`src/rtl/uart_rx_interface.sv`:
```
// uart_rx_interface
//   Bus register slave around an 8N1 UART receiver. The serial line is
//   synchronised, deframed at a programmable clocks-per-bit divisor, and
//   each received byte is held in a data register. Status flags report
//   valid data, framing errors and overruns. An optional interrupt is raised
//   while any flag is set.
//
// Ports
//   clk_i, rst_i      clock, synchronous active-high reset
//   addr_i            register address, word index on addr_i[3:0]
//   dat_i / dat_o     write data / read data (dat_o valid with ack_o)
//   we_i, stb_i       write enable, access strobe (one ack per sampled strobe)
//   sel_i, cyc_i,     accepted and ignored
//   lock_i
//   ack_o, err_o      normal acknowledge / unmapped-address acknowledge
//   rty_o             always 0
//   tagn_i / tagn_o   tag, registered so it lines up with ack_o/err_o
//   uart_rx           asynchronous serial input, idle high
//   irq_o             registered interrupt: ie & (valid | fe | ovr)
//
// Register map (addr_i[3:0])
//   0x0 CTRL   [0] en, [1] ie, [2] soft_rst (write-1, self-clearing)
//   0x1 DIV    clocks per bit, values below 4 behave as 4
//   0x2 STATUS [0] valid, [1] fe, [2] ovr, [3] busy; any write clears fe/ovr
//   0x3 DATA   [7:0] last byte; a read clears valid
module uart_rx_interface #(
  parameter int               DIV_W   = 16,
  parameter logic [DIV_W-1:0] DIV_RST = DIV_W'(868)
) (
  input  logic        clk_i,
  input  logic        rst_i,
  input  logic [31:0] addr_i,
  input  logic [31:0] dat_i,
  output logic [31:0] dat_o,
  input  logic        we_i,
  input  logic [7:0]  sel_i,
  input  logic        cyc_i,
  input  logic        stb_i,
  input  logic        lock_i,
  output logic        err_o,
  output logic        rty_o,
  output logic        ack_o,
  input  logic        tagn_i,
  output logic        tagn_o,
  input  logic        uart_rx,
  output logic        irq_o
);

  localparam logic [3:0] ADDR_CTRL   = 4'h0;
  localparam logic [3:0] ADDR_DIV    = 4'h1;
  localparam logic [3:0] ADDR_STATUS = 4'h2;
  localparam logic [3:0] ADDR_DATA   = 4'h3;

  typedef enum logic [1:0] {
    ST_IDLE,
    ST_START,
    ST_DATA,
    ST_STOP
  } state_t;

  // Bus-side registers
  logic [31:0]      dat_reg;
  logic             ack_reg;
  logic             err_reg;
  logic             tagn_reg;
  logic             irq_reg;
  logic             en_reg;
  logic             ie_reg;
  logic             soft_rst_reg;
  logic [DIV_W-1:0] div_reg;

  // Receiver registers
  logic [1:0]       sync_reg;
  logic             rx_prev_reg;
  state_t           state_reg;
  logic [DIV_W-1:0] cnt_reg;
  logic [2:0]       bit_reg;
  logic [7:0]       shift_reg;
  logic [7:0]       data_reg;
  logic             valid_reg;
  logic             fe_reg;
  logic             ovr_reg;

  logic             rx_sync;
  logic             rx_fall;
  logic             busy;
  logic [DIV_W-1:0] div_eff;
  logic [DIV_W-1:0] div_half;
  logic [DIV_W-1:0] div_reload;
  logic [3:0]       reg_addr;
  logic             data_rd;
  logic             status_wr;

  // Inputs that the register interface accepts but has no use for.
  logic unused_inputs;
  assign unused_inputs = ^{sel_i, cyc_i, lock_i, addr_i[31:4], dat_i};

  assign rx_sync  = sync_reg[1];
  assign rx_fall  = rx_prev_reg & ~rx_sync;
  assign busy     = (state_reg != ST_IDLE);
  assign reg_addr = addr_i[3:0];

  // Very small divisors cannot place a sample inside the bit, so clamp.
  assign div_eff    = (div_reg < DIV_W'(4)) ? DIV_W'(4) : div_reg;
  assign div_half   = div_eff >> 1;
  assign div_reload = div_eff - DIV_W'(1);

  // Bus accesses with side effects on the receiver's flags.
  assign data_rd   = stb_i & ~we_i & (reg_addr == ADDR_DATA);
  assign status_wr = stb_i &  we_i & (reg_addr == ADDR_STATUS);

  assign dat_o  = dat_reg;
  assign ack_o  = ack_reg;
  assign err_o  = err_reg;
  assign rty_o  = 1'b0;
  assign tagn_o = tagn_reg;
  assign irq_o  = irq_reg;

  // Two-flop synchroniser plus the previous synchronised value for
  // falling-edge detection. All reset high to match the idle line.
  always_ff @(posedge clk_i) begin
    if (rst_i) begin
      sync_reg    <= 2'b11;
      rx_prev_reg <= 1'b1;
    end else begin
      sync_reg    <= {sync_reg[0], uart_rx};
      rx_prev_reg <= rx_sync;
    end
  end

  // Register interface: one registered ack/err per sampled strobe.
  always_ff @(posedge clk_i) begin
    if (rst_i) begin
      dat_reg      <= '0;
      ack_reg      <= 1'b0;
      err_reg      <= 1'b0;
      tagn_reg     <= 1'b0;
      irq_reg      <= 1'b0;
      en_reg       <= 1'b0;
      ie_reg       <= 1'b0;
      soft_rst_reg <= 1'b0;
      div_reg      <= DIV_RST;
    end else begin
      ack_reg      <= 1'b0;
      err_reg      <= 1'b0;
      dat_reg      <= '0;
      soft_rst_reg <= 1'b0;
      tagn_reg     <= tagn_i;
      irq_reg      <= ie_reg & (valid_reg | fe_reg | ovr_reg);
      if (stb_i) begin
        case (reg_addr)
          ADDR_CTRL: begin
            ack_reg <= 1'b1;
            if (we_i) begin
              en_reg       <= dat_i[0];
              ie_reg       <= dat_i[1];
              soft_rst_reg <= dat_i[2];
            end else begin
              dat_reg <= {30'd0, ie_reg, en_reg};
            end
          end
          ADDR_DIV: begin
            ack_reg <= 1'b1;
            if (we_i) begin
              div_reg <= dat_i[DIV_W-1:0];
            end else begin
              dat_reg <= 32'(div_reg);
            end
          end
          ADDR_STATUS: begin
            ack_reg <= 1'b1;
            if (!we_i) begin
              dat_reg <= {28'd0, busy, ovr_reg, fe_reg, valid_reg};
            end
          end
          ADDR_DATA: begin
            ack_reg <= 1'b1;
            if (!we_i) begin
              dat_reg <= {24'd0, data_reg};
            end
          end
          default: begin
            err_reg <= 1'b1;
          end
        endcase
      end
    end
  end

  // Receiver FSM and status flags. Bus-driven clears are written first so
  // that a flag set by the FSM in the same cycle overrides them.
  always_ff @(posedge clk_i) begin
    if (rst_i) begin
      state_reg <= ST_IDLE;
      cnt_reg   <= '0;
      bit_reg   <= '0;
      shift_reg <= '0;
      data_reg  <= '0;
      valid_reg <= 1'b0;
      fe_reg    <= 1'b0;
      ovr_reg   <= 1'b0;
    end else begin
      if (data_rd) begin
        valid_reg <= 1'b0;
      end
      if (status_wr) begin
        fe_reg  <= 1'b0;
        ovr_reg <= 1'b0;
      end

      if (soft_rst_reg) begin
        state_reg <= ST_IDLE;
      end else begin
        case (state_reg)
          ST_IDLE: begin
            if (en_reg && rx_fall) begin
              cnt_reg   <= div_half;
              state_reg <= ST_START;
            end
          end
          ST_START: begin
            if (cnt_reg != '0) begin
              cnt_reg <= cnt_reg - DIV_W'(1);
            end else if (!rx_sync) begin
              cnt_reg   <= div_reload;
              bit_reg   <= 3'd0;
              state_reg <= ST_DATA;
            end else begin
              // Line was high again at mid-bit: a glitch, not a start bit.
              state_reg <= ST_IDLE;
            end
          end
          ST_DATA: begin
            if (cnt_reg != '0) begin
              cnt_reg <= cnt_reg - DIV_W'(1);
            end else begin
              shift_reg[bit_reg] <= rx_sync;
              cnt_reg            <= div_reload;
              if (bit_reg == 3'd7) begin
                state_reg <= ST_STOP;
              end else begin
                bit_reg <= bit_reg + 3'd1;
              end
            end
          end
          ST_STOP: begin
            if (cnt_reg != '0) begin
              cnt_reg <= cnt_reg - DIV_W'(1);
            end else begin
              if (rx_sync) begin
                // A DATA read in this same cycle frees the holding register,
                // so the new byte is accepted rather than flagged as overrun.
                if (!valid_reg || data_rd) begin
                  data_reg  <= shift_reg;
                  valid_reg <= 1'b1;
                end else begin
                  ovr_reg <= 1'b1;
                end
              end else begin
                fe_reg <= 1'b1;
              end
              state_reg <= ST_IDLE;
            end
          end
          default: begin
            state_reg <= ST_IDLE;
          end
        endcase
      end
    end
  end

endmodule

```
`config.mk`:
```
export PLATFORM = ihp-sg13g2
export DESIGN_NAME = uart_rx_interface
export DESIGN_NICKNAME = d
export VERILOG_FILES = /design/src/rtl/uart_rx_interface.sv
export SDC_FILE = /design/constraint.sdc
export NUM_CORES = 1
export LEC_CHECK = 0
export ABC_AREA = 1
export BUFFER_PORTS_ARGS = -buffer_cell sg13g2_buf_4
export CORE_AREA = 24 24 168 171
export DETAILED_ROUTE_END_ITERATION = 7
export DIE_AREA = 0 0 192 195
export MAX_ROUTING_LAYER = Metal4
export REMOVE_ABC_BUFFERS = 1
export SETUP_SLACK_MARGIN = 0.05
export SYNTH_ARGS = -nofsm -noshare
export SYNTH_HDL_FRONTEND = slang
export SYNTH_SLANG_ARGS = --single-unit
```
`constraint.sdc`:
```
create_clock -name clk_i -period 2.5 [get_ports clk_i]
set_clock_uncertainty 0.15 [all_clocks]
set_input_delay 0 -clock clk_i [delete_from_list [all_inputs] [get_ports clk_i]]
set_output_delay 0 -clock clk_i [all_outputs]
set_load 0.1 [all_outputs]
```
==> results.ini, run 1 <==
[final_layout]
layout-drive-gt1-share_pct=10.5
fin_util_pct=51.6
antenna_cells=0
fin_nets=829
syn_to_final_growth_pct=32.2

[worst_hold_path]
hold_path.class=input pin to flip-flop

[outcome]
failed_checks=max-fanout violations
outcome=finished with violations

[global_routing]
grt_pass1_vias=4052
grt_max_degree=17
grt_first_pass_wirelength_mm=25.5
antenna_found_initial=0
grt_remaining_overflow=0
grt_usage_pct=8.10

[floorplanning]
start_util_pct=39.0
rows=38
core_sq_um=20700
io_pins=117
die_h_um=195
well_tap_count=0
die_w_um=192
dieArea_sq_um=37400

[placed_design]
gp_congestion=0.649
dpl_worst_slack_ns=0.187
dp_hpwl_mm=12.7
port_buffers=45

[logic_synthesis]
synth_ff_type=dfrbpq_1
yosys_warnings=1
synth_area_sq_um=8070
synth_seq_cells=82
synth_cell_type_count=28
synth.avg_cell_area_sq_um=14.4
ys_seq_area_share_pct=49.8
synth_cells=561

[sta]
drv_fanout=1
hold_viol=0
finalCritPeriodShare_pct=90.0
setup_violations=0
finalWorstSetupSlack_ns=0.249
slew_headroom_pct=88.2
fmax_mhz=444
final.min_clock_period_ns=2.25
fin_setup_tns_ns=0
rsz0062_at_grt=yes
worstMarginPinSlew_ns=0.297
drv_slew=0

[critical_path]
cp.required_ns=2.52
worst-setup-path-type=flip-flop to flip-flop
max_stage_delay_ns=0.26
end_kind=flip-flop
worstPathCellList=inv_1, nand4_1, nor2_2, nand2_1, o21ai_1, nand4_1, inv_1, nand2_1, nor2_1, xnor2_1, nand2_1, o21ai_1, nor2_1, nor2_1
critical_path.max_fanout=7
cp_slowest_cell=nand4_1
arrival_ns=2.27
critPathLaunchType=flip-flop

[route]
ant_nets=0
wl_per_cell_um=21.0
first_pass_iters=4
viasPerCell=5.35
via_count=4070
routed_wl_mm=16.0
drt-metal2-wl_mm=7.76
wl_metal4_um=517
dr.first_iter.drc_count=187
route.detailed.drc=0
wl_metal3_mm=7.68

[clock_network]
post-cts-setup-buffers=0
cts_tree=done
cts_htree_levels=4
clock_latency_ns=0.30
clk_pin_slew_ns=0.03
clock_path_buffers=2
cts_sinks=82
cts_root_buffer=buf_8
cts_made_buffers=17

[power_and_ir_drop]
leakage_nw=686
p_per_area_nw_per_um2=448
ir_drop_mv=6.65

[job]
cap_violations=0

## worst max-delay path, delay by kind of cell (launching register included)
| kind | cells | cell delay, ns |
|---|---|---|
| buffers and inverters | 2 | 0.32 |
| AND/OR/NAND/NOR | 9 | 1.17 |
| XOR/XNOR | 1 | 0.11 |
| AO/OA/AOI/OAI | 2 | 0.20 |
| flip-flops | 1 | 0.17 |
## power by group
group	switching, mW	total (mW)	internal (mW)
clock	0.437	1.41	0.974
sequential	0.0973	2.10	2.00
combinational	0.807	1.28	0.469
total	1.34	4.78	3.44
## cells by family after synthesis
group                  share of synthesized area [%]
AND/OR/NAND/NOR                                 23.7
flip-flops                                      49.8
AO/OA/AOI/OAI                                   15.2
buffers and inverters                           8.77
XOR/XNOR                                        2.34
other                                          0.180
## metrics by stage
stage / hold slack, ns / instance area (sq um) / instances / power (mW)
6_report: 0.0933 / 10700 / 761 / 4.78
5_1_grt: 0.0869 / 10700 / 761 / 5.01
4_1_cts: 0.0841 / 10700 / 761 / 4.79
3_5_place_dp: 0.0132 / 9360 / 701 / 3.33
3_3_place_gp: 0.0120 / 9360 / 701 / 3.30
2_1_floorplan: -0.0973 / 8420 / 619 / 2.99
## cell type report
cell class | count | area, sq um
clock buffers | 17 | 749
inverters | 64 | 359
tie cells | 99 | 719
fillers | 1214 | 10000
multi-input cells | 374 | 3340
repair buffers | 111 | 1410
flip-flops and latches | 82 | 4020
clock inverters | 14 | 76.2
## synth_stat cells (5+ instances only)
master | instances | area [sq um]
inv_1 | 62 | 337
nor2b_1 | 12 | 109
o21ai_1 | 77 | 699
and2_1 | 10 | 90.7
xnor2_1 | 10 | 145
buf_2 | 5 | 45.4
a21oi_1 | 47 | 426
nor2_1 | 70 | 508
nand2b_1 | 15 | 136
nand4_1 | 14 | 152
dfrbpq_1 | 82 | 4020
nand3_1 | 24 | 218
a22oi_1 | 8 | 86.8
nand2_1 | 50 | 363
nor3_1 | 23 | 209
buf_1 | 30 | 218
## metal layers
metal   GRT usage (%)  part of all wire (%)  vias up
Metal1              -                     -     2191
Metal2           13.8                    49     1786
Metal3           10.0                    48       93
Metal4              0                   3.2        0
Metal5              -                     0        -
## cells in the final DEF, fill, tap and decap left out, types with 12 or more instances in the layout
| cell | synthesis | final |
|---|---|---|
| buf_1 | 30 | 33 |
| a21oi_1 | 47 | 47 |
| nand3_1 | 24 | 24 |
| dfrbpq_1 | 82 | 82 |
| tielo | 1 | 17 |
| nand2_1 | 50 | 50 |
| tiehi | 1 | 82 |
| nor2b_1 | 12 | 12 |
| nor2_1 | 70 | 68 |
| buf_4 | 1 | 47 |
| nor3_1 | 23 | 23 |
| o21ai_1 | 77 | 77 |
| nand4_1 | 14 | 14 |
| nand2b_1 | 15 | 15 |
| buf_16 | 0 | 16 |
| inv_1 | 62 | 76 |
| dlygate4sd3_1 | 0 | 29 |
## worst paths after layout
| check | end | slack (ns) | start | cells past startpoint |
|---|---|---|---|---|
| min reg2reg | sync_reg[1] | 0.11 | sync_reg[0] | 1 |
| max | cnt_reg[11] | 0.25 | div_reg[7] | 14 |
| max reg2reg | cnt_reg[11] | 0.25 | div_reg[7] | 14 |
| min | shift_reg[3] | 0.09 | rst_i | 3 |
## what timing repair did
action                                  in CTS  in global routing
resized for setup                            0                  2
hold endpoints to repair                    50                  0
endpoints found under the setup margin       0                  5
hold buffers                                29                  0
(Power assumes the default switching activity.)
==> run 2: changes to the inputs <==
--- a/config.mk
+++ b/config.mk
@@ -10,6 +10,7 @@
 export CORE_AREA = 24 24 168 171
 export DETAILED_ROUTE_END_ITERATION = 7
 export DIE_AREA = 0 0 192 195
+export GPL_TIMING_DRIVEN = 0
 export MAX_ROUTING_LAYER = Metal4
 export REMOVE_ABC_BUFFERS = 1
 export SETUP_SLACK_MARGIN = 0.05
==> run 2 against run 1 <==
The run still ends with max-fanout violations unresolved; clock power hardly changed; via count is 4.4% higher; flip-flop and latch count unchanged; sequential power about the same; non-clock buffer count up 26; die area is the same; power is 3.4% higher; critical path depth increased by 3; routed wire length grew 9.6%; register-to-register slack lost 0.08 ns; highest routed layer unchanged.
==> results.ini, run 2 (synthesis results as in run 1) <==
[critical_path]
cp_slowest_cell=dfrbpq_1
cp.required_ns=2.52
worstPathCellList=nor2_2, nand4_1, nor3_2, nand4_1, nor3_2, nand3_1, buf_1, buf_1, buf_1, buf_1, buf_1, buf_1, buf_1, o21ai_1, nand2_1, a21oi_1, nor2_1
end_kind=flip-flop
critPathBufInv=7
path_common_cell=buf_1
arrival_ns=2.35
worstSetupStartpoint=cnt_reg[0]
crit_family=simple AND/OR/NAND/NOR gates
critical_path.max_fanout=6
worst-setup-path-type=flip-flop to flip-flop
reg2reg_from=cnt_reg[0]
max_stage_delay_ns=0.22
critPathLaunchType=flip-flop

[placed_design]
place_area_sq_um=9330
dpl_worst_slack_ns=-0.322
dp.cells=699
port_buffers=45
dp_hpwl_mm=13.4
gp_congestion=0.652

[power_and_ir_drop]
p_clk_share_pct=28.7
power_frac_seq_pct=42.4
p_int_mw=3.51
ir_drop_mv=9.63
pwr-share-comb_pct=28.9
p_per_area_nw_per_um2=453
p_total_mw=4.94
netSwitchingFraction_pct=29.0
leakage_nw=676
p_switching_mw=1.43

[sta]
fmax_mhz=430
drv_slew=0
hold_ws_ns=0.0901
slew_headroom_pct=87.5
hold_viol=0
setup_violations=0
drv_fanout=1
final.min_clock_period_ns=2.33
finalWorstSetupSlack_ns=0.173
worstMarginPinSlew_ns=0.313
finalCritPeriodShare_pct=93.1
fin_setup_tns_ns=0

[final_layout]
layout-drive-gt1-share_pct=10.7
seqCellArea_sq_um=4020
fin_util_pct=52.8
syn_to_final_growth_pct=35.3
antenna_cells=0
final_cell_mix=dfrbpq_1, tiehi, o21ai_1, inv_1, nor2_1
design_area_sq_um=10900
fillers=1184
stdcell_count=787
fin_nets=855
multi_input_area_sq_um=3330

[route]
dr.first_iter.drc_count=246
first_pass_iters=5
ant_nets=0
wl_per_cell_um=22.2
routed_wl_mm=17.5
viasPerCell=5.40
route.detailed.drc=0
via_count=4250

[clock_network]
cts_root_buffer=buf_8
clock_path_buffers=2
cts_tree=done
clk_pin_slew_ns=0.03
cts_sinks=82
clock_latency_ns=0.30
cts_htree_levels=4
cts_made_buffers=17

[global_routing]
grt_usage_pct=8.78
grt_first_pass_wirelength_mm=27.5
grt_remaining_overflow=0
antenna_found_initial=0
grt_pass1_vias=4298
grt_max_degree=17

[worst_hold_path]
hold_path.class=input pin to flip-flop
min-delay-start=tagn_i

[floorplanning]
io_pins=117
die_w_um=192
start_util_pct=39.0
core_sq_um=20700
well_tap_count=0
die_h_um=195
dieArea_sq_um=37400
rows=38

[outcome]
outcome=finished with violations
failed_checks=max-fanout violations

[job]
cap_violations=0

==> run 2: cell types whose count changed in the layout (fill, tap and decap cells not counted), sizes merged <==
cell,before,now
dlygate4sd3,29,35
buf,99,119
==> run 2: power groups by stage <==
stage / clock, mW / sequential (mW) / combinational (mW)
floorplan: 0 / 2.09 / 0.893
global placement: 0 / 2.10 / 1.11
CTS: 1.43 / 2.09 / 1.29
detailed placement: 0 / 2.11 / 1.22
global route: 1.49 / 2.11 / 1.58
finish: 1.42 / 2.10 / 1.43
==> run 2: worst paths after layout <==
check / slack (ns) / depth (start not counted) / endpoint
setup / recovery: 0.17 / 17 / cnt_reg[15]
hold / removal: 0.09 / 3 / tagn_o
setup reg to reg: 0.17 / 17 / cnt_reg[15]
hold reg to reg: 0.12 / 1 / sync_reg[1]
==> run 2: cell type report <==
cell class                 count  area share [%]
clock buffer                  17            6.87
clock inverter                14           0.698
inverter                      64            3.31
multi-input combinational    374            30.5
sequential                    82            36.8
tie                           99            6.58
timing repair buffer         137            15.2
==> run 2: what timing repair did <==
item	CTS	global route
hold buffers	35	0
pin swaps	4	7
setup endpoints to repair	30	27
setup buffers	6	16
gates resized for setup	0	7
hold endpoints to repair	42	0
==> run 2: worst reg2reg max path: stages, from the launching register on <==
cell and delay (ns):
dfrbpq_1 0.22, nor2_2 0.10, nand4_1 0.17, nor3_2 0.16
nand4_1 0.19, nor3_2 0.22, nand3_1 0.19, buf_1 0.12
buf_1 0.07, buf_1 0.07, buf_1 0.06, buf_1 0.06
buf_1 0.08, buf_1 0.08, o21ai_1 0.10, nand2_1 0.07
a21oi_1 0.07, nor2_1 0.04
==> run 2: routing by layer <==
layer	GRT usage, %	wire length (um)	vias to the layer above
Metal1	-	-	2244
Metal2	15.3	9040	1914
Metal3	10.6	8000	92
Metal4	0	448	0
Metal5	-	0	-
==> run 3: changes to the inputs <==
--- a/config.mk
+++ b/config.mk
@@ -8,12 +8,15 @@
 export ABC_AREA = 1
 export BUFFER_PORTS_ARGS = -buffer_cell sg13g2_buf_4
 export CORE_AREA = 24 24 168 171
+export CTS_BUF_LIST = sg13g2_buf_2
+export CTS_CLUSTER_DIAMETER = 30
 export DETAILED_ROUTE_END_ITERATION = 7
 export DIE_AREA = 0 0 192 195
 export GPL_TIMING_DRIVEN = 0
 export MAX_ROUTING_LAYER = Metal4
 export REMOVE_ABC_BUFFERS = 1
 export SETUP_SLACK_MARGIN = 0.05
+export SLEW_MARGIN = 20
 export SYNTH_ARGS = -nofsm -noshare
 export SYNTH_HDL_FRONTEND = slang
 export SYNTH_SLANG_ARGS = --single-unit
==> run 3 against run 2 <==
The run still ends with max-fanout violations unresolved; cell count decreased by 1.0%; largest power group unchanged; hold slack got worse by 0.0071 ns; sequential share of layout area increased by 2.3 points; critical path type is now input pin to flip-flop; highest routed layer unchanged; count of clock-buffer cells in the layout unchanged; core utilization decreased by 3.2 points.
==> results.ini, run 3 (synthesis results as in run 1) <==
[floorplanning]
well_tap_count=0
die_w_um=192
die_h_um=195
core_sq_um=20700
rows=38
io_pins=117
dieArea_sq_um=37400
start_util_pct=39.0

[route]
wl_per_cell_um=22.1
via_count=4188
routed_wl_mm=17.2
route.detailed.drc=0
first_pass_iters=4
viasPerCell=5.38
ant_nets=0
dr.first_iter.drc_count=249

[critical_path]
critPathBufInv=10
critPathLaunchType=input pin
cp_slowest_cell=dlygate4sd3_1
crit_end=div_reg[7]
max_stage_delay_ns=0.40
worstSetupStartpoint=addr_i[3]
arrival_ns=2.36
worstPathCellList=dlygate4sd3_1, buf_4, nor2_1, dlygate4sd3_1, inv_1, nor2_1, nand2_1, buf_1, nor2_1, buf_1, buf_2, inv_1, buf_1, buf_1, o21ai_1, a21oi_1
crit_family=buffers and inverters
reg2reg_from=cnt_reg[0]
cp.required_ns=2.57
regToRegEndpoint=cnt_reg[3]
path_depth=16
reg2reg_slack_ns=0.24
critical_path.max_fanout=8
ff2ff_path_depth=15
path_common_cell=buf_1
end_kind=flip-flop
worst-setup-path-type=input pin to flip-flop

[global_routing]
grt_remaining_overflow=0
grt_pass1_vias=4258
grt_usage_pct=8.65
grt_max_degree=17
grt_first_pass_wirelength_mm=27.2
antenna_found_initial=0

[placed_design]
dp.cells=699
port_buffers=45
dp_hpwl_mm=13.4
gp_congestion=0.652
place_area_sq_um=9330

[sta]
final.min_clock_period_ns=2.29
hold_viol=0
setup_violations=0
drv_slew=0
finalCritPeriodShare_pct=91.7
hold_ws_ns=0.0830
rsz0062_at_grt=no
drv_fanout=1
slew_headroom_pct=87.5
fmax_mhz=436
worstMarginPinSlew_ns=0.314

[worst_hold_path]
hold_path.class=input pin to flip-flop
min-delay-start=dat_i[11]

[power_and_ir_drop]
p_switching_mw=1.27
p_total_mw=3.90
ir_drop_mv=7.85
power_frac_seq_pct=53.2
p_per_area_nw_per_um2=380
pwr-share-comb_pct=35.2
leakage_nw=695
netSwitchingFraction_pct=32.4
p_int_mw=2.63
p_clk_share_pct=11.5

[final_layout]
seqCellArea_sq_um=4020
multi_input_area_sq_um=3330
layout-drive-gt1-share_pct=10.8
antenna_cells=0
fillers=1244
final_cell_mix=dfrbpq_1, tiehi, o21ai_1, inv_1, nor2_1
design_area_sq_um=10300
fin_nets=847
syn_to_final_growth_pct=27.2
stdcell_count=779

[job]
cap_violations=0

[clock_network]
cts_htree_levels=4
cts_made_buffers=17
clock_latency_ns=0.34
clock_path_buffers=2
cts_sinks=82
cts_tree=done
cts_root_buffer=buf_2
clk_pin_slew_ns=0.07

[outcome]
outcome=finished with violations
failed_checks=max-fanout violations

run 3: cell count changes in the layout (fill, tap and decap cells not counted), sizes merged:
cell,change
buf,-8
run 3: what timing repair did:
action / in CTS / in global routing
pin swaps: 4 / 6
hold buffers: 33 / 2
endpoints found under the setup margin: 30 / 24
setup buffers: 8 / 6
hold endpoints to repair: 43 / 2
resized for setup: 0 / 8
run 3: how the worst min path moves through the flow:
stage / end / slack, ns / cells past startpoint
2_1_floorplan: ovr_reg / -0.1 / 1
3_3_place_gp: tagn_o / 0.01 / 2
3_5_place_dp: tagn_o / 0.01 / 2
4_1_cts: tagn_o / 0.02 / 3
5_1_grt: div_reg[11] / 0.02 / 4
6_report: div_reg[11] / 0.08 / 4
run 3: stage by stage:
stage | worst slack (ns) | util, % | TNS (ns)
floorplan | 0.192 | - | 0
global placement | -0.436 | 43.9 | -6.00
detailed placement | -0.322 | 45.1 | -4.95
CTS | 0.146 | 49.1 | 0
global route | 0.0527 | 49.6 | 0
finish | 0.208 | 49.6 | 0
run 3: power groups by stage:
| stage | Clock [mW] | Sequential [mW] | Combinational (mW) |
|---|---|---|---|
| 2_1_floorplan | 0 | 2.09 | 0.893 |
| 3_3_place_gp | 0 | 2.10 | 1.11 |
| 3_5_place_dp | 0 | 2.11 | 1.22 |
| 4_1_cts | 0.469 | 2.07 | 1.30 |
| 5_1_grt | 0.528 | 2.08 | 1.53 |
| 6_report | 0.450 | 2.08 | 1.37 |
run 3: worst min-delay path: cells and delay by family:
family	cells	cell delay, ns
AO/OA/AOI/OAI	2	0.11
buffers and inverters	2	0.44
run 3: cell type report:
type                            count  area share, %
Inverter                           64           3.52
Multi-Input combinational cell    374           32.5
Tie cell                           99           7.00
Timing Repair Buffer              129           15.6
Clock inverter                     14          0.743
Sequential cell                    82           39.2
Clock buffer                       17           1.50
run 3: metal layers:
metal / global-route usage (%) / wire length [um] / vias up / part of all wire, %
Metal3: 10.5 / 8000 / 90 / 47
Metal2: 14.9 / 8640 / 1874 / 50
Metal5: - / 0 / - / 0
Metal1: - / - / 2224 / -
Metal4: 0.0702 / 558 / 0 / 3.2
